### src/rtl/riscv_pkg.sv
// Shared definitions for the execute-stage operand forwarding logic:
// default widths, the forwarding-source encoding and the history entry layout.
package riscv_pkg;

   localparam int XLEN_DEFAULT   = 32;
   localparam int REG_AW_DEFAULT = 5;

   typedef enum logic [1:0] {
      FWD_NONE = 2'd0,
      FWD_H0   = 2'd1,
      FWD_H1   = 2'd2,
      FWD_IMM  = 2'd3
   } fwd_src_e;

   typedef struct packed {
      logic                      valid;
      logic [REG_AW_DEFAULT-1:0] rd;
      logic [XLEN_DEFAULT-1:0]   data;
   } hist_entry_t;

endpackage

### src/rtl/fwd_hist_entry.sv
// One slot of the retired-result history. load_i captures a full entry,
// clear_i drops only the valid bit (rd/data are don't-care once invalid),
// otherwise the slot holds. Reset wipes every field.
module fwd_hist_entry
   import riscv_pkg::*;
#(
   parameter int XLEN   = XLEN_DEFAULT,
   parameter int REG_AW = REG_AW_DEFAULT
) (
   input  logic              clk,
   input  logic              rst_n,
   input  logic              load_i,
   input  logic              clear_i,
   input  logic              valid_i,
   input  logic [REG_AW-1:0] rd_i,
   input  logic [XLEN-1:0]   data_i,
   output logic              valid_o,
   output logic [REG_AW-1:0] rd_o,
   output logic [XLEN-1:0]   data_o
);

   logic              valid_q, valid_d;
   logic [REG_AW-1:0] rd_q, rd_d;
   logic [XLEN-1:0]   data_q, data_d;

   // Next-state selection: clear wins over load so a flush can never be undone.
   always_comb begin
      valid_d = valid_q;
      rd_d    = rd_q;
      data_d  = data_q;
      if (clear_i) begin
         valid_d = 1'b0;
      end else if (load_i) begin
         valid_d = valid_i;
         rd_d    = rd_i;
         data_d  = data_i;
      end
   end

   // Slot storage with synchronous active-low reset.
   always_ff @(posedge clk) begin
      if (!rst_n) begin
         valid_q <= 1'b0;
         rd_q    <= '0;
         data_q  <= '0;
      end else begin
         valid_q <= valid_d;
         rd_q    <= rd_d;
         data_q  <= data_d;
      end
   end

   assign valid_o = valid_q;
   assign rd_o    = rd_q;
   assign data_o  = data_q;

endmodule

### src/rtl/operand_b_forward.sv
// ALU operand-B selector with a two-deep forwarding history of retired
// results. Selection is purely combinational; only the history and the
// saturating forward counter are registered.
module operand_b_forward
   import riscv_pkg::*;
#(
   parameter int XLEN   = XLEN_DEFAULT,
   parameter int REG_AW = REG_AW_DEFAULT
) (
   input  logic              clk,
   input  logic              rst_n,
   input  logic [REG_AW-1:0] rs2_addr,
   input  logic [XLEN-1:0]   rs2_data,
   input  logic [XLEN-1:0]   imm,
   input  logic              alu_b_src,
   input  logic              wb_valid,
   input  logic [REG_AW-1:0] wb_rd,
   input  logic [XLEN-1:0]   wb_data,
   input  logic              stall,
   input  logic              flush,
   output logic [XLEN-1:0]   operand_b,
   output logic [1:0]        fwd_src,
   output logic [15:0]       fwd_count
);

   logic              h0Valid, h1Valid;
   logic [REG_AW-1:0] h0Rd, h1Rd;
   logic [XLEN-1:0]   h0Data, h1Data;
   logic              advance;
   logic              h0Match, h1Match;
   fwd_src_e          fwdSel;
   logic [15:0]       fwd_count_q, fwd_count_d;

   // The history shifts only on an unstalled, unflushed edge.
   assign advance = !stall && !flush;

   // Newest slot: takes the retiring result, or goes invalid on an idle cycle.
   fwd_hist_entry #(.XLEN(XLEN), .REG_AW(REG_AW)) u_h0 (
      .clk     (clk),
      .rst_n   (rst_n),
      .load_i  (advance && wb_valid),
      .clear_i (flush || (advance && !wb_valid)),
      .valid_i (1'b1),
      .rd_i    (wb_rd),
      .data_i  (wb_data),
      .valid_o (h0Valid),
      .rd_o    (h0Rd),
      .data_o  (h0Data)
   );

   // Older slot: inherits whatever the newest slot held, valid bit included.
   fwd_hist_entry #(.XLEN(XLEN), .REG_AW(REG_AW)) u_h1 (
      .clk     (clk),
      .rst_n   (rst_n),
      .load_i  (advance),
      .clear_i (flush),
      .valid_i (h0Valid),
      .rd_i    (h0Rd),
      .data_i  (h0Data),
      .valid_o (h1Valid),
      .rd_o    (h1Rd),
      .data_o  (h1Data)
   );

   // x0 is hardwired to zero, so a write to it must never be forwarded.
   assign h0Match = h0Valid && (h0Rd == rs2_addr) && (h0Rd != '0);
   assign h1Match = h1Valid && (h1Rd == rs2_addr) && (h1Rd != '0);

   // Priority mux: immediate, then newest history, then older, then regfile.
   always_comb begin
      fwdSel    = FWD_NONE;
      operand_b = rs2_data;
      if (alu_b_src) begin
         fwdSel    = FWD_IMM;
         operand_b = imm;
      end else if (h0Match) begin
         fwdSel    = FWD_H0;
         operand_b = h0Data;
      end else if (h1Match) begin
         fwdSel    = FWD_H1;
         operand_b = h1Data;
      end
   end

   assign fwd_src = fwdSel;

   // Counter advances on forwarded operands only, sticking at all-ones.
   always_comb begin
      fwd_count_d = fwd_count_q;
      if (advance && (fwdSel == FWD_H0 || fwdSel == FWD_H1) && (fwd_count_q != 16'hFFFF)) begin
         fwd_count_d = fwd_count_q + 16'd1;
      end
   end

   // Counter register with synchronous active-low reset.
   always_ff @(posedge clk) begin
      if (!rst_n) begin
         fwd_count_q <= 16'd0;
      end else begin
         fwd_count_q <= fwd_count_d;
      end
   end

   assign fwd_count = fwd_count_q;

endmodule

### config.mk
export PLATFORM = asap7
export DESIGN_NAME = operand_b_forward
export DESIGN_NICKNAME = d
export VERILOG_FILES = /design/src/rtl/riscv_pkg.sv /design/src/rtl/fwd_hist_entry.sv /design/src/rtl/operand_b_forward.sv
export SDC_FILE = /design/constraint.sdc
export NUM_CORES = 1
export LEC_CHECK = 0
export ABC_AREA = 1
export BUFFER_PORTS_ARGS = -buffer_cell BUFx2_ASAP7_75t_R
export CAP_MARGIN = 20
export CELL_PAD_IN_SITES_DETAIL_PLACEMENT = 0
export CELL_PAD_IN_SITES_GLOBAL_PLACEMENT = 2
export CORE_MARGIN = 1
export CORE_UTILIZATION = 35
export CORNER = TC
export DETAILED_ROUTE_END_ITERATION = 10
export PLACE_DENSITY = 0.81
export SYNTH_ARGS = -nofsm -noshare
export SYNTH_HDL_FRONTEND = slang
export SYNTH_SLANG_ARGS = --single-unit
### constraint.sdc
# times in ps, capacitances in fF
create_clock -name clk -period 840 [get_ports clk]
set_clock_uncertainty 15 [all_clocks]
set_input_delay 84 -clock clk [delete_from_list [all_inputs] [get_ports clk]]
set_output_delay 84 -clock clk [all_outputs]
set_load 2 [all_outputs]
### asap7_excerpts/config.mk
# From asap7/config.mk (excerpt)
# A value set with ?= is a default, which the design's own settings replace.
export DONT_USE_CELLS          = *x1p*_ASAP7* *xp*_ASAP7*
export DONT_USE_CELLS          += SDF* ICG*
export PLACE_DENSITY ?= 0.60
export MIN_ROUTING_LAYER       ?= M2
export MIN_CLK_ROUTING_LAYER   ?= M4
export MAX_ROUTING_LAYER       ?= M7
### asap7_excerpts/tech.lef
# From asap7/lef/asap7_tech_1x_201209.lef (excerpt)
LAYER M1
  TYPE ROUTING ;
  DIRECTION VERTICAL ;
  PITCH 0.036 ;
  WIDTH 0.018 ;
END M1
LAYER M2
  TYPE ROUTING ;
  DIRECTION HORIZONTAL ;
  WIDTH 0.018 ;
  PITCH 0.045 0.036 ;
END M2
LAYER M3
  TYPE ROUTING ;
  DIRECTION VERTICAL ;
  PITCH 0.036 ;
  WIDTH 0.018 ;
END M3
LAYER M4
  TYPE ROUTING ;
  DIRECTION HORIZONTAL ;
  PITCH 0.048 ;
  WIDTH 0.024 ;
END M4
LAYER M5
  TYPE ROUTING ;
  DIRECTION VERTICAL ;
  PITCH 0.048 ;
  WIDTH 0.024 ;
END M5
LAYER M6
  TYPE ROUTING ;
  DIRECTION HORIZONTAL ;
  PITCH 0.064 ;
  WIDTH 0.032 ;
END M6
LAYER M7
  TYPE ROUTING ;
  DIRECTION VERTICAL ;
  PITCH 0.064 ;
  WIDTH 0.032 ;
  TYPE ROUTING ;
  DIRECTION VERTICAL ;
END M7
# From asap7/lef/asap7sc7p5t_28_R_1x_220121a.lef (excerpt)
SITE asap7sc7p5t
  CLASS CORE ;
  SIZE 0.054 BY 0.270 ;
END asap7sc7p5t
### asap7_excerpts/setRC.tcl
# From asap7/setRC.tcl (excerpt)
# Resistance in kohm and capacitance in fF, per um of wire. Final timing uses extracted values instead.
set_layer_rc -layer M2 -resistance 4.62311E-02 -capacitance 1.84542E-01
set_layer_rc -layer M3 -resistance 3.63251E-02 -capacitance 1.53955E-01
set_layer_rc -layer M4 -resistance 2.03083E-02 -capacitance 1.89434E-01
set_layer_rc -layer M5 -resistance 1.93005E-02 -capacitance 1.71593E-01
set_layer_rc -layer M6 -resistance 1.18619E-02 -capacitance 1.76146E-01
set_layer_rc -layer M7 -resistance 1.25311E-02 -capacitance 1.47030E-01
set_wire_rc -signal -resistance 3.23151E-02 -capacitance 1.73323E-01
set_wire_rc -clock -resistance 5.13971E-02 -capacitance 1.44549E-01
### asap7_excerpts/cells.lib
/* Parts of the Liberty data used for synthesis and timing (excerpt, values as in the source). It
   holds, for a selection of cell families, the type with the most total area after synthesis (run
   1). It also covers part of the worst setup path after synthesis (run 1). Some of that path's arcs
   have their delay table, in full. Further tables are examples, with their first few index points
   only. Units and nominal conditions, the same in each file, are given once. Other cells,
   attributes and tables are omitted. */
/* asap7/lib/NLDM/asap7sc7p5t_AO_RVT_TT_nldm_211120.lib.gz */
library (asap7sc7p5t_AO_RVT_TT_nldm_211120) {
  delay_model : table_lookup;
  capacitive_load_unit (1,ff);
  leakage_power_unit : "1pW";
  time_unit : "1ps";
  voltage_unit : "1V";
  input_threshold_pct_fall : 50;
  input_threshold_pct_rise : 50;
  nom_temperature : 25;
  nom_voltage : 0.7;
  output_threshold_pct_fall : 50;
  output_threshold_pct_rise : 50;
  slew_lower_threshold_pct_fall : 10;
  slew_lower_threshold_pct_rise : 10;
  slew_upper_threshold_pct_fall : 90;
  slew_upper_threshold_pct_rise : 90;
  operating_conditions (PVT_0P7V_25C) {
    process : 1;
    temperature : 25;
    voltage : 0.7;
  }
  lu_table_template (delay_template_7x7_x1) {
    variable_1 : input_net_transition;
    variable_2 : total_output_net_capacitance;
  }
  cell (AOI21x1_ASAP7_75t_R) {
    area : 0.11664;
    leakage_power () {
      value : 126.959;
    }
    pin (Y) {
      direction : output;
      function : "(!A1 * !B) + (!A2 * !B)";
      timing () {
        related_pin : "A2";
        timing_sense : negative_unate;
        timing_type : combinational;
        cell_fall (delay_template_7x7_x1) {
          index_1 ("5, 10, 20, 40, 80, 160, 320");
          index_2 ("0.36, 0.72, 1.44, 2.88, 5.76, 11.52, 23.04");
          values ( \
            "6.73673, 7.811, 9.91174, 14.0489, 22.2616, 38.611, 71.2848", \
            "7.90629, 9.02455, 11.1392, 15.2868, 23.5011, 39.8788, 72.515", \
            "9.68339, 10.9649, 13.3614, 17.7008, 25.9404, 42.3269, 74.9015", \
            "12.2613, 13.8808, 16.7794, 21.8327, 30.7354, 47.1422, 79.8268", \
            "15.6422, 17.7701, 21.5903, 27.9274, 38.5339, 56.5924, 89.5696", \
            "19.6547, 22.5813, 27.8031, 36.315, 50.07, 71.9554, 108.557", \
            "24.397, 28.3656, 35.4219, 46.8271, 65.4933, 93.9671, 138.275" \
          );
        }
      }
    }
    pin (A1) {
      direction : input;
      capacitance : 1.11252;
    }
    pin (A2) {
      direction : input;
      capacitance : 0.963289;
    }
    pin (B) {
      direction : input;
      capacitance : 1.13437;
    }
  }
}
/* asap7/lib/NLDM/asap7sc7p5t_INVBUF_RVT_TT_nldm_220122.lib.gz */
library (asap7sc7p5t_INVBUF_RVT_TT_nldm_211120) {
  lu_table_template (delay_template_7x7_x1) {
    variable_1 : input_net_transition;
    variable_2 : total_output_net_capacitance;
  }
  cell (BUFx2_ASAP7_75t_R) {
    area : 0.0729;
    pin (Y) {
      direction : output;
      function : "A";
      timing () {
        related_pin : "A";
        timing_sense : positive_unate;
        timing_type : combinational;
        cell_rise (delay_template_7x7_x1) {
          index_1 ("5, 10, 20, 40, 80, 160, 320");
          index_2 ("1.44, 2.88, 5.76, 11.52, 23.04, 46.08, 92.16");
          values ( \
            "17.1391, 20.4947, 26.5415, 38.1179, 60.9729, 106.576, 197.685", \
            "18.9382, 22.2233, 28.3809, 39.8884, 62.7182, 108.327, 199.436", \
            "22.2077, 25.515, 31.5351, 43.0399, 65.9169, 111.526, 202.637", \
            "27.6291, 31.04, 37.1229, 48.6769, 71.4952, 117.088, 208.215", \
            "34.9755, 38.488, 44.615, 56.2311, 79.1033, 124.755, 215.846", \
            "44.65, 48.4698, 54.6971, 66.3408, 89.2373, 135.164, 226.117", \
            "56.8816, 61.3067, 67.9985, 79.7046, 102.412, 148.057, 239.265" \
          );
        }
      }
    }
    pin (A) {
      direction : input;
      capacitance : 0.534279;
    }
  }
  cell (INVx1_ASAP7_75t_R) {
    area : 0.04374;
    pin (Y) {
      direction : output;
      function : "!A";
      timing () {
        related_pin : "A";
        timing_sense : negative_unate;
        timing_type : combinational;
        cell_rise (delay_template_7x7_x1) {
          index_1 ("5, 10, 20, 40, 80, 160, 320");
          index_2 ("0.72, 1.44, 2.88, 5.76, 11.52, 23.04, 46.08");
          values ( \
            "6.90715, 9.84125, 15.5755, 26.9756, 49.6911, 95.0852, 185.841", \
            "8.69936, 11.6159, 17.3129, 28.738, 51.4415, 96.774, 187.526", \
            "11.5932, 15.2686, 21.1646, 32.4575, 55.0418, 100.506, 191.151", \
            "15.6899, 20.6986, 28.2361, 39.9619, 62.513, 107.798, 198.791", \
            "21.0838, 28.1233, 38.7407, 54.3196, 77.9532, 123.03, 213.516", \
            "28.5652, 38.3047, 53.061, 74.7708, 106.1, 154.007, 243.749", \
            "38.8422, 52.0426, 72.259, 102.852, 146.785, 210.057, 305.864" \
          );
        }
      }
    }
    pin (A) {
      direction : input;
      capacitance : 0.619928;
    }
  }
}
/* asap7/lib/NLDM/asap7sc7p5t_SEQ_RVT_TT_nldm_220123.lib */
library (asap7sc7p5t_SEQ_RVT_TT_nldm_220123) {
  power_lut_template (passive_power_template_7x1) {
    variable_1 : input_transition_time;
  }
  cell (DFFHQNx1_ASAP7_75t_R) {
    area : 0.2916;
    leakage_power () {
      value : 229.737;
    }
    pin (QN) {
      direction : output;
      function : "IQN";
    }
    pin (CLK) {
      direction : input;
      capacitance : 0.474736;
      internal_power () {
        when : "(!D * !QN)";
        fall_power (passive_power_template_7x1) {
          index_1 ("5, 10, 20");
          values ( \
            "0.573837, 0.570405, 0.564506" \
          );
        }
      }
    }
    pin (D) {
      direction : input;
      capacitance : 0.558822;
    }
    ff (IQN,IQNN) {
      clocked_on : "CLK";
      next_state : "!D";
    }
  }
}
/* asap7/lib/NLDM/asap7sc7p5t_SIMPLE_RVT_TT_nldm_211120.lib.gz */
library (asap7sc7p5t_SIMPLE_RVT_TT_nldm_211120) {
  power_lut_template (power_template_7x7_x1) {
    variable_1 : input_transition_time;
    variable_2 : total_output_net_capacitance;
  }
  cell (NAND2x1_ASAP7_75t_R) {
    area : 0.08748;
    leakage_power () {
      value : 91.2355;
    }
    pin (Y) {
      direction : output;
      function : "(!A) + (!B)";
      internal_power () {
        related_pin : "B";
        rise_power (power_template_7x7_x1) {
          index_1 ("5, 10, 20");
          index_2 ("0.72, 1.44, 2.88");
          values ( \
            "0.193895, 0.201608, 0.207855", \
            "0.186267, 0.19231, 0.1993", \
            "0.178721, 0.183319, 0.190284" \
          );
        }
      }
    }
    pin (A) {
      direction : input;
      capacitance : 0.990183;
    }
    pin (B) {
      direction : input;
      capacitance : 0.990331;
    }
  }
}
# Use of the excerpt's cells after synthesis (run 1)
# synth_cell_usage
cell	n	area_um2
DFFHQNx1	92	26.827
NAND2x1	122	10.673
AOI21x1	81	9.448
BUFx2	43	3.135
INVx1	61	2.668
other types (21)	240	27.425
all cells	639	80.175

# Worst setup path after synthesis (run 1), arc by arc
# OpenSTA, ideal clock, no wires.
# synth_path_start
path_kind	input to output
input_arrival_ps	84.0
# synth_path_arcs
cell	arc	edges	input_transition_ps	fanout	load_cap_fF	cell_delay_ps
XOR2x2	B->Y	rise->fall	0.0	1	0.47	23.4
AND2x2	A->Y	fall->fall	9.2	1	1.85	22.3
NAND2x2	A->Y	fall->rise	11.3	1	2.05	13.8
NOR2x2	B->Y	rise->fall	16.3	4	3.72	15.2
INVx1	A->Y	fall->rise	21.1	7	5.41	31.5
BUFx2	A->Y	rise->rise	50.3	10	9.52	46.6
OAI21x1	A2->Y	rise->fall	45.7	1	1.13	16.3
AOI21x1	B->Y	fall->rise	22.7	1	0.96	16.5
AOI21x1	A2->Y	rise->fall	20.4	1	2.00	15.1
# synth_capture
arrival_ps	284.8
t_required_ps	741.0
slack_ps	456.2

==> results of run 1 <==
## report_power, final
part	switching [W]	total, W	internal (W)
registers	0.00000506	0.000141	0.000136
clock network	0.0000417	0.0000666	0.0000249
logic	0.0000270	0.0000534	0.0000264
total	0.0000738	0.000261	0.000188
## metal layers
metal | share of wire [%] | wire, µm | vias up
M4 | 8.6 | 149 | 111
M5 | 6.4 | 110 | 2
M7 | 0 | 0 | -
M6 | 0 | 0 | 0
M3 | 43 | 747 | 280
M1 | - | - | 2378
M2 | 42 | 717 | 3069
## Yosys cell counts
cell | instances | share of area, %
OAI21x1 | 48 | 7.0
NAND2x2 | 12 | 2.2
NAND3x1 | 1 | 0.20
BUFx2 | 43 | 3.9
NOR3x1 | 1 | 0.20
OA211x2 | 76 | 11
OAI22x1 | 1 | 0.18
AOI22x1 | 1 | 0.18
AND2x2 | 7 | 0.76
NOR2x2 | 5 | 0.91
OA21x2 | 3 | 0.38
BUFx12f | 1 | 0.33
AO21x1 | 2 | 0.22
INVx2 | 4 | 0.29
AOI21x1 | 81 | 12
XOR2x2 | 15 | 3.0
NAND2x1 | 122 | 13
NAND3x2 | 1 | 0.36
AND3x1 | 3 | 0.33
XNOR2x2 | 1 | 0.20
AND4x1 | 1 | 0.13
DFFHQNx1 | 92 | 33
NOR2x1 | 55 | 6.0
INVx1 | 61 | 3.3
OR4x1 | 1 | 0.13
AND2x4 | 1 | 0.18
## final cells by class
class / count / area (µm²) / share of cell area (%)
clock buffers: 12 / 1.18 / 1.26
multi-input cells: 438 / 47.0 / 50.2
repair buffers: 168 / 12.3 / 13.2
inverters: 65 / 2.95 / 3.14
clock inverters: 2 / 0.146 / 0.156
flip-flops and latches: 92 / 26.8 / 28.6
well taps: 110 / 3.21 / 3.42
## cell usage in the layout, fill, tap and decap left out, drive strengths merged, types with 2 or more instances in the layout
master	n
AND2	8
AND3	3
AO21	2
AOI21	81
BUF	180
DFFHQN	92
INV	67
NAND2	134
NAND3	2
NOR2	60
OA21	3
OA211	76
OAI21	48
XOR2	15
## cells by family after synthesis
kind of cell	synth area share (%)
xor+xnor	3.20
compound gates	30.8
simple gates	24.7
flops	33.5
buf+inv	7.86
## worst paths after layout
kind         cells past startpoint                           end  slack, ps                 startpoint
min                              2  u_h0.data_o[25]$_SDFFE_PN0P_         33                wb_data[25]
min reg2reg                      3     fwd_count[8]$_SDFFE_PN0P_         53  fwd_count[8]$_SDFFE_PN0P_
max                             10                 operand_b[21]        329  u_h0.rd_o[3]$_SDFFE_PN0P_
max reg2reg                     10    fwd_count[11]$_SDFFE_PN0P_        391  u_h0.rd_o[3]$_SDFFE_PN0P_
## metrics by stage
step           instance area, µm²  cells  total power, W
5_1_grt                      93.7    887        0.000270
3_5_place_dp                 92.4    873        0.000201
3_3_place_gp                 92.4    873        0.000200
2_1_floorplan                80.2    639        0.000183
6_report                     93.7    887        0.000261
4_1_cts                      93.7    887        0.000263
## critical path, stage by stage, from the launching register on
cell      delay [ps]
DFFHQNx1          73
INVx1             24
OAI22x1           17
NOR2x1            20
NAND2x2           15
NOR2x2            17
INVx2             85
OAI21x1           29
AOI21x1           20
AOI21x1           12
BUFx2             24
## sequential cells by signal, indices dropped and copies added (netlist names)
register      cells
fwd_count        16
u_h1.valid_o      1
u_h1.rd_o         5
u_h0.rd_o         5
u_h0.valid_o      1
u_h0.data_o      32
u_h1.data_o      32
==> reports/metrics.yaml, run 1 <==
status: "finished, final reports clean"
antenna_cells: 0
critical_path_required_ps: 741
slew_headroom_pct: 12.2
cap_violations: 0
pin_count: 162
tritoncts: "built"
clk_latency_ps: 65
gr-total-overflow: 0
antenna_left: 0
yosysSeqAreaShare_pct: 33.5
drv_slew: 0
tns_ps: 0
hold_class: "in -> reg"
crit_type: "reg -> out"
max_freq_mhz: 1960
end_kind: "primary output"
clk_pin_slew_ps: 27
start_kind: "register"
syn2layout_area_growth_pct: 16.9
ctsHoldBuffers: 0
finalSetupViolations: 0
die_width_um: 17.1
pre_cts_ws_ps: 362
drc_errors: 0
top_usage_layer: "M2"
die-area_um2: 294
whs_ps: 33.1
grt_max_degree: 77
nFillCells: 1192
port_buffers: 161
clock-sinks: 92
cp.arrival_ps: 412
initial_core_util_pct: 35.8
rows: 55
worst_slack_ps: 329
drtIter0Drc: 133
grt_util_m2_pct: 16.2
cts_resized: 0
syn_avg_cell_area_um2: 0.125
power.density_nw_per_um2: 2790
grt_use_m3_pct: 13.1
coreArea_um2: 224
htree_num_levels: 3
period_minus_slack_ps: 511
finalCritPeriodShare_pct: 60.9
postCtsSetupRepairBufs: 0
die_h_um: 17.1
ir_drop_mv: 0.884
drt_first_pass_iters: 4
drive_above_1_share_pct: 39.8
grt_pass1_vias: 5803
grt_use_total_pct: 7.24
yosysUniqueCellTypes: 26
post-route-util_pct: 41.9
cts_root_buffer: "BUFx4"
rsz0062_at_grt: "false"
max-clock-path-buffers: 2
synthCells: 639
m4_usage_pct: 3.37
tightestPinTransition_ps: 281
hpwl_um: 1260
dr_total_vias: 5840
crit_path_max_fanout: 34
routed_wl_um: 1720
cts_inserted_buffers: 9
yosys_warnings: 1
synth_fp_nets: 751
grt_pass1_wl_um: 2800
viasPerCell: 6.58
synth_area_um2: 80.2
hold_viol: 0
p_leak_nw: 76.1
final_nets: 886
post_drt_wl_per_cell_um: 1.94
yosys_register_bits: 92
gp_congestion: 0.535
Power figures use the tool's default switching activity.
==> run 2: changes to the inputs <==
--- a/config.mk
+++ b/config.mk
@@ -11,10 +11,10 @@
 export CELL_PAD_IN_SITES_DETAIL_PLACEMENT = 0
 export CELL_PAD_IN_SITES_GLOBAL_PLACEMENT = 2
 export CORE_MARGIN = 1
-export CORE_UTILIZATION = 35
+export CORE_UTILIZATION = 34
 export CORNER = TC
 export DETAILED_ROUTE_END_ITERATION = 10
-export PLACE_DENSITY = 0.81
+export PLACE_DENSITY = 0.79
 export SYNTH_ARGS = -nofsm -noshare
 export SYNTH_HDL_FRONTEND = slang
 export SYNTH_SLANG_ARGS = --single-unit
==> constraint.sdc (replaced) <==
# times in ps, capacitances in fF
create_clock -name clk -period 500 [get_ports clk]
set_clock_uncertainty 15 [all_clocks]
set_input_delay 50 -clock clk [delete_from_list [all_inputs] [get_ports clk]]
set_output_delay 50 -clock clk [all_outputs]
set_load 2 [all_outputs]
==> run 2 against run 1 <==
  * Die area is 2.6% higher
  * Final cell count is 5.2% higher
  * Clock power grew to 2.5 times the previous value
  * Combinational power is 79% higher
  * Register-to-register slack worse by 280 ps
  * Critical path depth stayed put
  * Clock-buffer cell count is 1 lower
  * Largest cell class unchanged
==> reports/metrics.yaml, run 2 (same netlist as run 1, synthesis figures left out) <==
status: "finished, final reports clean"
antenna_cells: 0  # unchanged
post_drt_wl_per_cell_um: 1.91  # -1.5%
cp-startpoint: "u_h0.rd_o[4]$_SDFFE_PN0P_"
final_common_cell: "BUFx2"
slew_headroom_pct: 16.8  # +4.6 points
cts_root_buffer: "BUFx4"
tritoncts: "built"
placed_area_um2: 92.9  # +0.57%
crit_type: "reg -> out"
worst-path-stages: 10  # unchanged
grt_pass1_vias: 6106  # +5.2%
hold_class: "in -> reg"
clock-sinks: 92  # unchanged
cap_violations: 0  # unchanged
critPathSlowestCell: "DFFHQNx1"
cpPeakStageDelay_ps: 79  # -6 ps
reg2regPathDepth: 10  # unchanged
rrSetupSlack_ps: 111  # -280 ps
rsz0062_at_grt: "false"
finalCritPeriodShare_pct: 94.4
cp.arrival_ps: 407  # -5 ps
rows: 56  # +1.8%
initial_core_util_pct: 34.7  # -1.1 points
die_width_um: 17.4  # +1.3%
period_minus_slack_ps: 472
antenna_left: 0  # unchanged
hpwl_um: 1290  # +3.0%
drt_first_pass_iters: 3  # -1
power.density_nw_per_um2: 5090  # +82%
drv_slew: 0  # unchanged
postCtsSetupRepairBufs: 0  # unchanged
port_buffers: 161  # unchanged
die_h_um: 17.4  # +1.3%
max-clock-path-buffers: 2  # unchanged
path_buf_inv: 3  # unchanged
routed_wl_um: 1790  # +3.6%
path_delay_family: "buffers and inverters"
nFillCells: 1233  # +3.4%
design_area_um2: 98.6  # +5.3%
gp_congestion: 0.527  # -1.5%
end_kind: "primary output"
drtIter0Drc: 75  # -44%
dr_total_vias: 6100  # +4.5%
tns_ps: 0  # unchanged
clk_pin_slew_ps: 33  # +6 ps
tightestPinTransition_ps: 266  # -14.7 ps
layout_common_cells: "BUFx2, NAND2x1, DFFHQNx1"
max_freq_mhz: 2120
die-area_um2: 301  # +2.6%
drive_above_1_share_pct: 43.0  # +3.2 points
regArea_um2: 26.8  # unchanged
critical_path_required_ps: 435  # -306 ps
htree_num_levels: 3  # unchanged
reg2reg_from: "fwd_count[0]$_SDFFE_PN0P_"
grt_use_total_pct: 7.29  # +0.045 points
whs_ps: 9.90  # -23.2 ps
ir_drop_mv: 2.09  # +140%
r2r-end: "fwd_count[11]$_SDFFE_PN0P_"
start_kind: "register"
crit_path_max_fanout: 21  # -38%
hold_viol: 0  # unchanged
grt_pass1_wl_um: 2870  # +2.5%
syn2layout_area_growth_pct: 23.0
path_cells: "OA21x2 -> AND2x2 -> NAND2x2 -> NOR2x2 -> INVx2 -> BUFx6f -> OAI21x1 -> AOI21x1 -> AOI21x1 -> BUFx2"
endpoint: "operand_b[31]"
viasPerCell: 6.54  # -0.70%
post-route-util_pct: 42.7  # +0.81 points
finalSetupViolations: 0  # unchanged
drc_errors: 0  # unchanged
cp_common_cell: "AOI21x1"
final_nets: 928  # +4.7%
cts_inserted_buffers: 9  # unchanged
pin_count: 162  # unchanged
gr-total-overflow: 0  # unchanged
multi_input_area_um2: 47.0  # unchanged
power_w: 0.000502  # +92%
coreArea_um2: 231  # +3.3%
grt_max_degree: 76  # -1.3%
p_leak_nw: 82.1  # +7.8%
clk_latency_ps: 68  # +3 ps
run 2: cell type report:
| cell class | instances | area share [%] |
|---|---|---|
| Inverter | 65 | 2.99 |
| Sequential cell | 92 | 27.2 |
| Clock buffer | 11 | 1.82 |
| Clock inverter | 5 | 1.05 |
| Timing Repair Buffer | 210 | 15.9 |
| Multi-Input combinational cell | 438 | 47.7 |
| Tap cell | 112 | 3.31 |
run 2: timing repair:
item,CTS,global route
endpoints found under the hold margin,39,0
hold buffers,40,0
gates resized for setup,0,0
run 2: per-layer routing:
| layer | vias up | wire length [µm] | global-route usage (%) |
|---|---|---|---|
| M6 | 0 | 0 | 0 |
| M7 | - | 0 | 0 |
| M3 | 315 | 842 | 14.3 |
| M1 | 2464 | - | - |
| M5 | 0 | 97 | 2.50 |
| M2 | 3214 | 707 | 15.9 |
| M4 | 107 | 139 | 2.98 |
run 2: worst min path at each step:
stage / slack [ps] / to / cells past startpoint / from
floorplan: 54 / fwd_count[11]$_SDFFE_PN0P_ / 3 / fwd_count[11]$_SDFFE_PN0P_
global placement: 53 / fwd_count[8]$_SDFFE_PN0P_ / 3 / fwd_count[8]$_SDFFE_PN0P_
detailed placement: 55 / fwd_count[8]$_SDFFE_PN0P_ / 3 / fwd_count[8]$_SDFFE_PN0P_
CTS: 7 / u_h0.data_o[23]$_SDFFE_PN0P_ / 3 / wb_data[23]
global route: 4 / u_h0.data_o[23]$_SDFFE_PN0P_ / 3 / wb_data[23]
finish: 10 / u_h0.data_o[23]$_SDFFE_PN0P_ / 3 / wb_data[23]
run 2: where the power goes:
group / switching [W] / total (W) / leakage, nW / internal, W
Clock: 0.0000888 / 0.000169 / 3.33 / 0.0000803
Sequential: 0.00000839 / 0.000237 / 20.5 / 0.000229
Combinational: 0.0000473 / 0.0000955 / 58.2 / 0.0000482
run 2: worst register-to-register path: cells and delay by family, from the launching register on:
family / cells / stage delay (ps)
AND/OR/NAND/NOR: 9 / 255
buffers and inverters: 1 / 30
flip-flops: 1 / 78
run 2: stage by stage:
| step | setup slack, ps | cells |
|---|---|---|
| global route | 5.55 | 933 |
| CTS | 23.5 | 933 |
| detailed placement | 105 | 877 |
| global placement | 107 | 877 |
| finish | 28.0 | 933 |
| floorplan | 161 | 639 |
==> run 3: changes to the inputs <==
--- a/config.mk
+++ b/config.mk
@@ -15,6 +15,7 @@
 export CORNER = TC
 export DETAILED_ROUTE_END_ITERATION = 10
 export PLACE_DENSITY = 0.79
+export RECOVER_POWER = 50
 export SYNTH_ARGS = -nofsm -noshare
 export SYNTH_HDL_FRONTEND = slang
 export SYNTH_SLANG_ARGS = --single-unit
==> run 3 against run 2 <==
  * Sequential power hardly changed
  * Die area is the same
  * The flow now finishes with violations (slew limit)
  * Final cell count stayed put
  * Via count is essentially flat
==> reports/metrics.yaml, run 3 (same netlist as run 1, synthesis figures left out) <==
wl_m2_um: 704  # -0.42%
p_sw_share_pct: 28.7  # -0.072 points
tns_ps: 0  # unchanged
finalCritPeriodShare_pct: 94.5  # +0.11 points
drt_first_pass_iters: 3  # unchanged
m3_length_um: 841  # -0.12%
path_buf_inv: 3  # unchanged
drc_errors: 0  # unchanged
worstHoldStart: "wb_data[23]"
placed_cells: 877  # unchanged
power.density_nw_per_um2: 5110  # +0.35%
tritoncts: "built"
viasPerCell: 6.54  # about the same
antenna_left: 0  # unchanged
cpPeakStageDelay_ps: 79  # about the same
grt_use_total_pct: 7.29  # unchanged
clockPowerShare_pct: 33.6  # about the same
gp_congestion: 0.527  # unchanged
layout_common_cells: "BUFx2, NAND2x1, DFFHQNx1"
clock-sinks: 92  # unchanged
top_layer_used: "M5"
cts_inserted_buffers: 9  # unchanged
crit_path_max_fanout: 21  # unchanged
drive_above_1_share_pct: 42.6  # -0.37 points
ctsHoldBuffers: 40  # unchanged
period_minus_slack_ps: 473  # +0.554 ps
die_width_um: 17.4  # unchanged
rows: 56  # unchanged
clk_latency_ps: 68  # about the same
die_h_um: 17.4  # unchanged
slew_headroom_pct: -19.7  # -36 points
drv_slew: 151  # +151
finalSetupViolations: 0  # unchanged
cap_violations: 0  # unchanged
hold_class: "in -> reg"
path_cells: "OA21x2 -> AND2x2 -> NAND2x2 -> NOR2x2 -> INVx2 -> BUFx6f -> OAI21x1 -> AOI21x1 -> AOI21x1 -> BUFx2"
syn2layout_area_growth_pct: 22.9
clk_pin_slew_ps: 33  # about the same
post_drt_wl_per_cell_um: 1.91  # -0.11%
end_kind: "primary output"
rsz0062_at_grt: "false"
cts_root_buffer: "BUFx4"
start_kind: "register"
cp-startpoint: "u_h0.rd_o[4]$_SDFFE_PN0P_"
port_buffers: 161  # unchanged
p_leak_nw: 81.7  # -0.50%
comb_power_share_pct: 19.2  # +0.2 points
violations: "slew limit"
pwr-share-seq_pct: 47.2  # about the same
ir_drop_mv: 2.09  # +0.21%
tightestPinTransition_ps: 383  # +117 ps
grt_pass1_wl_um: 2870  # unchanged
hold_viol: 0  # unchanged
switchingPower_w: 0.000144  # about the same
status: "complete, but fails checks"
critical_path_required_ps: 435  # about the same
coreArea_um2: 231  # unchanged
gr-total-overflow: 0  # unchanged
cts_resized: 0  # unchanged
crit_type: "reg -> out"
drtIter0Drc: 75  # unchanged
hpwl_um: 1290  # unchanged
initial_core_util_pct: 34.7  # unchanged
postCtsSetupRepairBufs: 0  # unchanged
routed_wl_um: 1780  # -0.11%
dr_total_vias: 6103  # +0.049%
cp.arrival_ps: 408  # about the same
htree_num_levels: 3  # unchanged
final_nets: 928  # unchanged
worst_slack_ps: 27.5  # -0.554 ps
reg2reg_from: "fwd_count[0]$_SDFFE_PN0P_"
grt_max_degree: 76  # unchanged
pre_cts_ws_ps: 105  # unchanged
path_delay_family: "buffers and inverters"
pin_count: 162  # unchanged
whs_ps: 9.90  # +0.00234 ps
antenna_cells: 0  # unchanged
critPathSlowestCell: "DFFHQNx1"
max_freq_mhz: 2120  # -0.12%
p_int_w: 0.000358  # +0.31%
final_common_cell: "BUFx2"
wl_m4_um: 140  # +0.72%
power_w: 0.000503  # +0.21%
max-clock-path-buffers: 2  # unchanged
grt_pass1_vias: 6106  # unchanged
cp_common_cell: "AOI21x1"
die-area_um2: 301  # unchanged
fin_cells: 933  # unchanged
-- run 3: changes by cell type in the layout (fill, tap and decap cells not counted) --
cell,change
INVx2,-3
INVx1,+3
BUFx3,-1
BUFx6f,-1
BUFx2,+2
-- run 3: final cells by class --
class,instances,area [µm²]
well taps,112,3.27
repair buffers,210,15.6
inverters,65,2.90
fillers,1234,133
clock buffers,11,1.79
flip-flops and latches,92,26.8
multi-input cells,438,47.0
clock inverters,5,1.04
-- run 3: power by group through the flow --
stage          combinational [W]  sequential (W)  clock (W)
2_1_floorplan          0.0000614        0.000246          0
3_3_place_gp           0.0000895        0.000247          0
3_5_place_dp           0.0000902        0.000247          0
4_1_cts                0.0000960        0.000237   0.000172
5_1_grt                 0.000102        0.000238   0.000179
6_report               0.0000966        0.000237   0.000169
-- run 3: worst register-to-register path, stage by stage (launching register included) --
cell	delay (ps)
DFFHQNx1	78
NOR2x2	23
NAND2x2	15
NOR2x2	22
AND2x4	29
NAND3x2	13
NOR2x2	45
NOR2x2	82
INVx2	30
NOR2x1	16
NOR2x1	11
-- run 3: path summary, 6_finish.rpt --
kind,endpoint,slack (ps),depth (start not counted)
max reg2reg,fwd_count[11]$_SDFFE_PN0P_,110,10
min reg2reg,fwd_count[11]$_SDFFE_PN0P_,55,3
min,u_h0.data_o[23]$_SDFFE_PN0P_,10,3
max,operand_b[31],27,10
-- run 3: metal layers --
layer | up-vias | global-route usage (%)
M2 | 3214 | 15.9
M6 | 0 | 0
M5 | 0 | 2.50
M4 | 107 | 2.98
M1 | 2464 | -
M3 | 318 | 14.3
M7 | - | 0
-- run 3: through the flow --
step           instance area, µm²  util (%)
2_1_floorplan                80.2         -
3_3_place_gp                 92.9      40.2
3_5_place_dp                 92.9      40.2
4_1_cts                      98.6      42.7
5_1_grt                      98.5      42.6
6_report                     98.5      42.6
